File: src/rtl/wb_traffic_gen.sv
// rtl/wb_traffic_gen.sv - Wishbone B3 burst traffic generator with LFSR data pattern and read-back check
module wb_traffic_gen #(
  parameter int APP_AW  = 26,
  parameter int dw      = 32,
  parameter int TIMEOUT = 1024
) (
  input  logic              wb_clk_i,
  input  logic              wb_resetn,
  input  logic              start,
  input  logic [1:0]        cfg_mode,
  input  logic [APP_AW-1:0] cfg_base_addr,
  input  logic [15:0]       cfg_num_words,
  input  logic [3:0]        cfg_burst_len,
  input  logic [31:0]       cfg_seed,
  output logic              wb_cyc_o,
  output logic              wb_stb_o,
  output logic              wb_we_o,
  output logic [APP_AW-1:0] wb_addr_o,
  output logic [dw-1:0]     wb_dat_o,
  output logic [3:0]        wb_sel_o,
  output logic [2:0]        wb_cti_o,
  input  logic              wb_ack_i,
  input  logic [dw-1:0]     wb_dat_i,
  output logic              busy,
  output logic              done,
  output logic              timeout,
  output logic [15:0]       err_cnt,
  output logic [APP_AW-1:0] first_err_addr
);
  localparam int WW = $clog2(TIMEOUT + 1);
  localparam logic [31:0] TAPS = 32'h8020_0003;

  typedef enum logic [2:0] {IDLE, WR_BURST, WR_GAP, RD_BURST, RD_GAP, DONE} state_t;
  state_t state, state_nxt;

  logic              cyc_nxt, we_nxt, busy_nxt, done_nxt, tmo_nxt;
  logic [APP_AW-1:0] addr_nxt, fea_nxt, base_q, base_nxt;
  logic [31:0]       lfsr, lfsr_nxt, seed_q, seed_nxt;
  logic [2:0]        cti_nxt;
  logic [15:0]       err_nxt, num_q, num_nxt, remain, remain_nxt;
  logic [1:0]        mode_q, mode_nxt;
  logic [3:0]        blen_q, blen_nxt, beats, beats_nxt;
  logic [WW-1:0]     wait_cnt, wait_nxt;

  function automatic logic [31:0] lfsr_step(input logic [31:0] v);
    return (v >> 1) ^ (v[0] ? TAPS : 32'h0);
  endfunction

  function automatic logic [3:0] clamp_len(input logic [3:0] b);
    if (b == 4'd0) return 4'd1;
    if (b > 4'd8) return 4'd8;
    return b;
  endfunction

  function automatic logic [3:0] burst_of(input logic [15:0] rem, input logic [3:0] blen);
    return (rem < {12'd0, blen}) ? rem[3:0] : blen;
  endfunction

  function automatic logic [2:0] first_cti(input logic [3:0] len);
    return (len == 4'd1) ? 3'b000 : 3'b010;
  endfunction

  assign wb_dat_o = lfsr;

  always_comb begin
    state_nxt  = state;
    cyc_nxt    = wb_cyc_o;
    we_nxt     = wb_we_o;
    addr_nxt   = wb_addr_o;
    lfsr_nxt   = lfsr;
    cti_nxt    = wb_cti_o;
    busy_nxt   = busy;
    done_nxt   = done;
    tmo_nxt    = timeout;
    err_nxt    = err_cnt;
    fea_nxt    = first_err_addr;
    mode_nxt   = mode_q;
    base_nxt   = base_q;
    num_nxt    = num_q;
    blen_nxt   = blen_q;
    seed_nxt   = seed_q;
    remain_nxt = remain;
    beats_nxt  = beats;
    wait_nxt   = wait_cnt;
    case (state)
      IDLE, DONE: begin
        if (start) begin
          mode_nxt   = cfg_mode;
          base_nxt   = cfg_base_addr & ~APP_AW'(3);
          num_nxt    = cfg_num_words;
          blen_nxt   = clamp_len(cfg_burst_len);
          seed_nxt   = (cfg_seed == 32'h0) ? 32'h1 : cfg_seed;
          done_nxt   = 1'b0;
          tmo_nxt    = 1'b0;
          err_nxt    = 16'h0;
          fea_nxt    = '0;
          lfsr_nxt   = seed_nxt;
          addr_nxt   = base_nxt;
          remain_nxt = cfg_num_words;
          if (cfg_num_words == 16'h0) begin
            state_nxt = DONE;
            done_nxt  = 1'b1;
            busy_nxt  = 1'b0;
          end else begin
            state_nxt = (cfg_mode == 2'b01) ? RD_BURST : WR_BURST;
            busy_nxt  = 1'b1;
            cyc_nxt   = 1'b1;
            we_nxt    = (cfg_mode != 2'b01);
            beats_nxt = burst_of(cfg_num_words, blen_nxt);
            cti_nxt   = first_cti(beats_nxt);
            wait_nxt  = '0;
          end
        end
      end
      WR_BURST, RD_BURST: begin
        if (wb_ack_i) begin
          addr_nxt   = wb_addr_o + APP_AW'(4);
          lfsr_nxt   = lfsr_step(lfsr);
          remain_nxt = remain - 16'd1;
          wait_nxt   = '0;
          if (state == RD_BURST && wb_dat_i != lfsr) begin
            if (err_cnt != 16'hFFFF) err_nxt = err_cnt + 16'd1;
            if (err_cnt == 16'h0) fea_nxt = wb_addr_o;
          end
          if (beats == 4'd1) begin
            cyc_nxt   = 1'b0;
            we_nxt    = 1'b0;
            cti_nxt   = 3'b000;
            state_nxt = (state == WR_BURST) ? WR_GAP : RD_GAP;
          end else begin
            beats_nxt = beats - 4'd1;
            cti_nxt   = (beats == 4'd2) ? 3'b111 : 3'b010;
          end
        end else if (wait_cnt == WW'(TIMEOUT - 1)) begin
          cyc_nxt   = 1'b0;
          we_nxt    = 1'b0;
          cti_nxt   = 3'b000;
          tmo_nxt   = 1'b1;
          done_nxt  = 1'b1;
          busy_nxt  = 1'b0;
          state_nxt = DONE;
        end else begin
          wait_nxt = wait_cnt + WW'(1);
        end
      end
      WR_GAP: begin
        if (remain != 16'h0) begin
          state_nxt = WR_BURST;
          cyc_nxt   = 1'b1;
          we_nxt    = 1'b1;
          beats_nxt = burst_of(remain, blen_q);
          cti_nxt   = first_cti(beats_nxt);
          wait_nxt  = '0;
        end else if (mode_q == 2'b00) begin
          state_nxt = DONE;
          done_nxt  = 1'b1;
          busy_nxt  = 1'b0;
        end else begin
          // Read-back replays the identical pattern from the start of the region
          lfsr_nxt   = seed_q;
          addr_nxt   = base_q;
          remain_nxt = num_q;
          state_nxt  = RD_BURST;
          cyc_nxt    = 1'b1;
          we_nxt     = 1'b0;
          beats_nxt  = burst_of(num_q, blen_q);
          cti_nxt    = first_cti(beats_nxt);
          wait_nxt   = '0;
        end
      end
      RD_GAP: begin
        if (remain != 16'h0) begin
          state_nxt = RD_BURST;
          cyc_nxt   = 1'b1;
          we_nxt    = 1'b0;
          beats_nxt = burst_of(remain, blen_q);
          cti_nxt   = first_cti(beats_nxt);
          wait_nxt  = '0;
        end else begin
          state_nxt = DONE;
          done_nxt  = 1'b1;
          busy_nxt  = 1'b0;
        end
      end
      default: state_nxt = IDLE;
    endcase
  end

  always_ff @(posedge wb_clk_i or negedge wb_resetn) begin
    if (!wb_resetn) begin
      state          <= IDLE;
      wb_cyc_o       <= 1'b0;
      wb_stb_o       <= 1'b0;
      wb_we_o        <= 1'b0;
      wb_addr_o      <= '0;
      wb_sel_o       <= 4'h0;
      wb_cti_o       <= 3'b000;
      lfsr           <= 32'h0;
      busy           <= 1'b0;
      done           <= 1'b0;
      timeout        <= 1'b0;
      err_cnt        <= 16'h0;
      first_err_addr <= '0;
      mode_q         <= 2'b00;
      base_q         <= '0;
      num_q          <= 16'h0;
      blen_q         <= 4'd1;
      seed_q         <= 32'h1;
      remain         <= 16'h0;
      beats          <= 4'd0;
      wait_cnt       <= '0;
    end else begin
      state          <= state_nxt;
      wb_cyc_o       <= cyc_nxt;
      wb_stb_o       <= cyc_nxt;
      wb_we_o        <= we_nxt;
      wb_addr_o      <= addr_nxt;
      wb_sel_o       <= {4{cyc_nxt}};
      wb_cti_o       <= cti_nxt;
      lfsr           <= lfsr_nxt;
      busy           <= busy_nxt;
      done           <= done_nxt;
      timeout        <= tmo_nxt;
      err_cnt        <= err_nxt;
      first_err_addr <= fea_nxt;
      mode_q         <= mode_nxt;
      base_q         <= base_nxt;
      num_q          <= num_nxt;
      blen_q         <= blen_nxt;
      seed_q         <= seed_nxt;
      remain         <= remain_nxt;
      beats          <= beats_nxt;
      wait_cnt       <= wait_nxt;
    end
  end
endmodule
File: config.mk
export PLATFORM = ihp-sg13g2
export DESIGN_NAME = wb_traffic_gen
export DESIGN_NICKNAME = d
export VERILOG_FILES = /design/src/rtl/wb_traffic_gen.sv
export SDC_FILE = /design/constraint.sdc
export NUM_CORES = 1
export LEC_CHECK = 0
export BUFFER_PORTS_ARGS = -buffer_cell sg13g2_buf_4
export CORE_ASPECT_RATIO = 0.8
export CORE_MARGIN = 17
export CORE_UTILIZATION = 60
export DETAILED_ROUTE_END_ITERATION = 8
export PLACE_DENSITY = 0.86
export SYNTH_ARGS = -nofsm -noshare
export SYNTH_HDL_FRONTEND = slang
export SYNTH_SLANG_ARGS = --single-unit
File: constraint.sdc
create_clock -name wb_clk_i -period 2.4 [get_ports wb_clk_i]
set_input_delay 0.72 -clock wb_clk_i [delete_from_list [all_inputs] [get_ports wb_clk_i]]
set_output_delay 0.72 -clock wb_clk_i [all_outputs]
set_load 0.02 [all_outputs]
==> impl_metrics.json <==
{
  "fillers": 1452,
  "placed_cell_area_mm2": 0.0249,
  "placed_cells": 1572,
  "end_kind": "register",
  "area_delta_synth_final_pct": 22.0,
  "viasPerCell": 6.92,
  "clk_latency_ns": 0.30,
  "die_width_um": 246,
  "synth_top_cell_by_area": "dfrbpq_1",
  "final_cell_area_mm2": 0.0263,
  "dieHeight_um": 203,
  "rsz0062_at_grt": "false",
  "drc": 0,
  "drtPass1Iterations": 4,
  "final_common_cell": "buf_4",
  "cts_buffers": 32,
  "internal-power_mw": 11.1,
  "fin_cells": 1606,
  "grt_max_degree": 9,
  "drv_fanout": 0,
  "clock-sinks": 215,
  "slew-limit-headroom_pct": 81.7,
  "place_ws_ns": 0.0329,
  "clock.fmax_mhz": 472,
  "period_share_pct": 88.3,
  "port_buffers": 222,
  "hold_viol_final": 0,
  "fin_util_pct": 74.8,
  "cts_tree": "built",
  "yosys.area_share.simple_pct": 17.1,
  "start_util_pct": 61.3,
  "core-area_mm2": 0.0351,
  "avgSynthCellArea_um2": 16.5,
  "finalSetupTns_ns": 0,
  "synth.distinct_cells": 34,
  "worstHoldPathType": "register to register",
  "taps": 0,
  "drt_iter0_drc": 899,
  "fin_worst_skew_ns": 0.00795,
  "hold_buffers": 0,
  "p_clk_share_pct": 17.7,
  "gp_congestion": 0.557,
  "final_cell_mix": "buf_4 (224), dfrbpq_1 (215), o21ai_1 (172), buf_1 (147), nand2_1 (107)",
  "synthMuxAreaShare_pct": 6.57,
  "wl_per_cell_um": 31.2,
  "crit_path_start_kind": "primary input",
  "cts_max_level": 2,
  "p_total_mw": 16.1,
  "whs_ns": 0.280,
  "die_area_mm2": 0.0500,
  "ir_drop_uv": 10100,
  "worst-setup-path-type": "primary input to register",
  "postCtsSetupRepairBufs": 0,
  "clk_path_buf_depth": 3,
  "synth_compound_area_share_pct": 17.4,
  "netlist_top_cells_area": "dfrbpq_1 (49%), o21ai_1 (7.2%), mux2_1 (6.6%)",
  "io-pin-count": 229,
  "synth_comb_area_leader": "compound AO/OA/AOI/OAI gates",
  "power_density_mw_per_mm2": 613,
  "syn_area_mm2": 0.0215,
  "dp_hpwl_um": 38900,
  "groute.usage.overall_pct": 12.9,
  "yosys_warnings": 1,
  "pwr-share-seq_pct": 47.8,
  "p_switching_mw": 5.01,
  "drv_cap": 0,
  "synthFlopType": "dfrbpq_1",
  "required_ns": 2.57,
  "grt_pass1_vias": 11000,
  "ys_seq_area_share_pct": 48.9,
  "synth_xor_xnor_area_share_pct": 2.63,
  "diodes": 0,
  "setup_ws_ns": 0.280,
  "syn-instance-count": 1302,
  "slew_violations": 0,
  "via_count": 11100,
  "nets": 1722,
  "final_antenna_net_count": 0,
  "grt_first_pass_wirelength_um": 77300,
  "wl_um": 50100,
  "cellLeakagePower_nw": 772,
  "antenna_found_initial": 0,
  "outcome": "finished, final reports clean",
  "synth-seq-cells": 215,
  "clockRootBuffer": "buf_8",
  "worst_pin_slew_ns": 0.460,
  "layout-drive-gt1-share_pct": 17.6,
  "min_period_ns": 2.12,
  "p_sw_share_pct": 31.1,
  "finalSetupViolCount": 0,
  "synth_top_area_share_pct": 48.9,
  "ctsResizeCount": 0,
  "clkSlewWorstSetupHoldPaths_ns": 0.03,
  "cp_max_fo": 6,
  "row_count": 44,
  "cp.arrival_ns": 2.29,
  "power_frac_comb_pct": 34.4,
  "gr-total-overflow": 0
}
[path summary, 6_finish.rpt]
path,start,end,slack [ns],cells after the start
min reg2reg,blen_q[1]$_DFFE_PN0P_,blen_q[1]$_DFFE_PN0P_,0.28,2
min,blen_q[1]$_DFFE_PN0P_,blen_q[1]$_DFFE_PN0P_,0.28,2
max,wb_dat_i[28],first_err_addr[15]$_DFFE_PN0P_,0.28,10
min in group asynchronous,wb_resetn,wb_dat_o[27]$_DFFE_PN0P_,0.78,2
max in group asynchronous,wb_resetn,wb_addr_o[3]$_DFFE_PN0P_,1.13,4
max reg2reg,state[0]$_DFFE_PN0P_,err_cnt[3]$_DFFE_PN0P_,0.31,10
[power groups by stage]
stage	sequential, mW	clock [mW]	combinational, mW
finish	7.70	2.85	5.54
CTS	7.68	2.86	5.48
floorplan	7.63	0	3.59
global route	7.82	2.97	6.02
detailed placement	7.70	0	5.41
global placement	7.67	0	5.24
[per-layer routing]
layer	routed length [um]	global-route usage, %
Metal2	24700	31.9
Metal3	22600	20.6
Metal4	2620	0.184
Metal5	54	0
[synthesized netlist by cell type, types with 2 or more instances]
cell type,number
dfrbpq_1,215
o21ai_1,172
nand2_1,107
nor2_1,87
a21oi_1,85
mux2_1,78
buf_1,75
inv_1,68
a22oi_1,61
a221oi_1,38
nor3_1,38
nor4_1,38
xnor2_1,35
nand4_1,27
nand3_1,24
buf_2,19
a21o_1,14
and2_1,14
buf_4,14
buf_8,12
nand2b_1,12
nor2b_1,12
and4_1,10
or3_1,10
and3_1,9
or2_1,8
or4_1,4
xor2_1,4
nor3_2,3
nor4_2,3
a21oi_2,2
nand2_2,2
[logic make-up (layout without fill, tap and decap cells)]
| group | count (synthesis) | in the layout |
|---|---|---|
| simple gates | 409 | 409 |
| compound gates | 372 | 372 |
| flops | 215 | 215 |
| buf+inv | 188 | 489 |
| mux | 78 | 78 |
| xor+xnor | 39 | 39 |
| other cells | 1 | 4 |
[worst max-delay path, stage by stage]
cell and delay [ns]:
buf_4 0.06, xnor2_1 0.13, nand4_1 0.22, nor4_1 0.34, a21oi_1 0.18, buf_4 0.14, buf_1 0.12, nand3_1 0.13
buf_1 0.16, o21ai_1 0.09
[flip-flops by register name, indices dropped and copies added (netlist names)]
signal and flops:
base_q 24, beats 4, blen_q 4, busy 1, done 1, err_cnt 16
first_err_addr 24, mode_q 2, num_q 16, remain 16, seed_q 32, state 3
timeout 1, wait_cnt 11, wb_addr_o 24, wb_cti_o 2, wb_dat_o 32, wb_sel_o 1
wb_we_o 1
[final cells by class]
class | count | area (um2) | area share (%)
clock buffer | 33 | 1390 | 5.28
clock inverter | 1 | 5.44 | 0.0207
inverter | 68 | 370 | 1.41
multi-input combinational | 898 | 9420 | 35.9
sequential | 215 | 10500 | 40.1
tie | 4 | 29.0 | 0.111
timing repair buffer | 387 | 4520 | 17.2
Power figures use the tool's default switching activity.
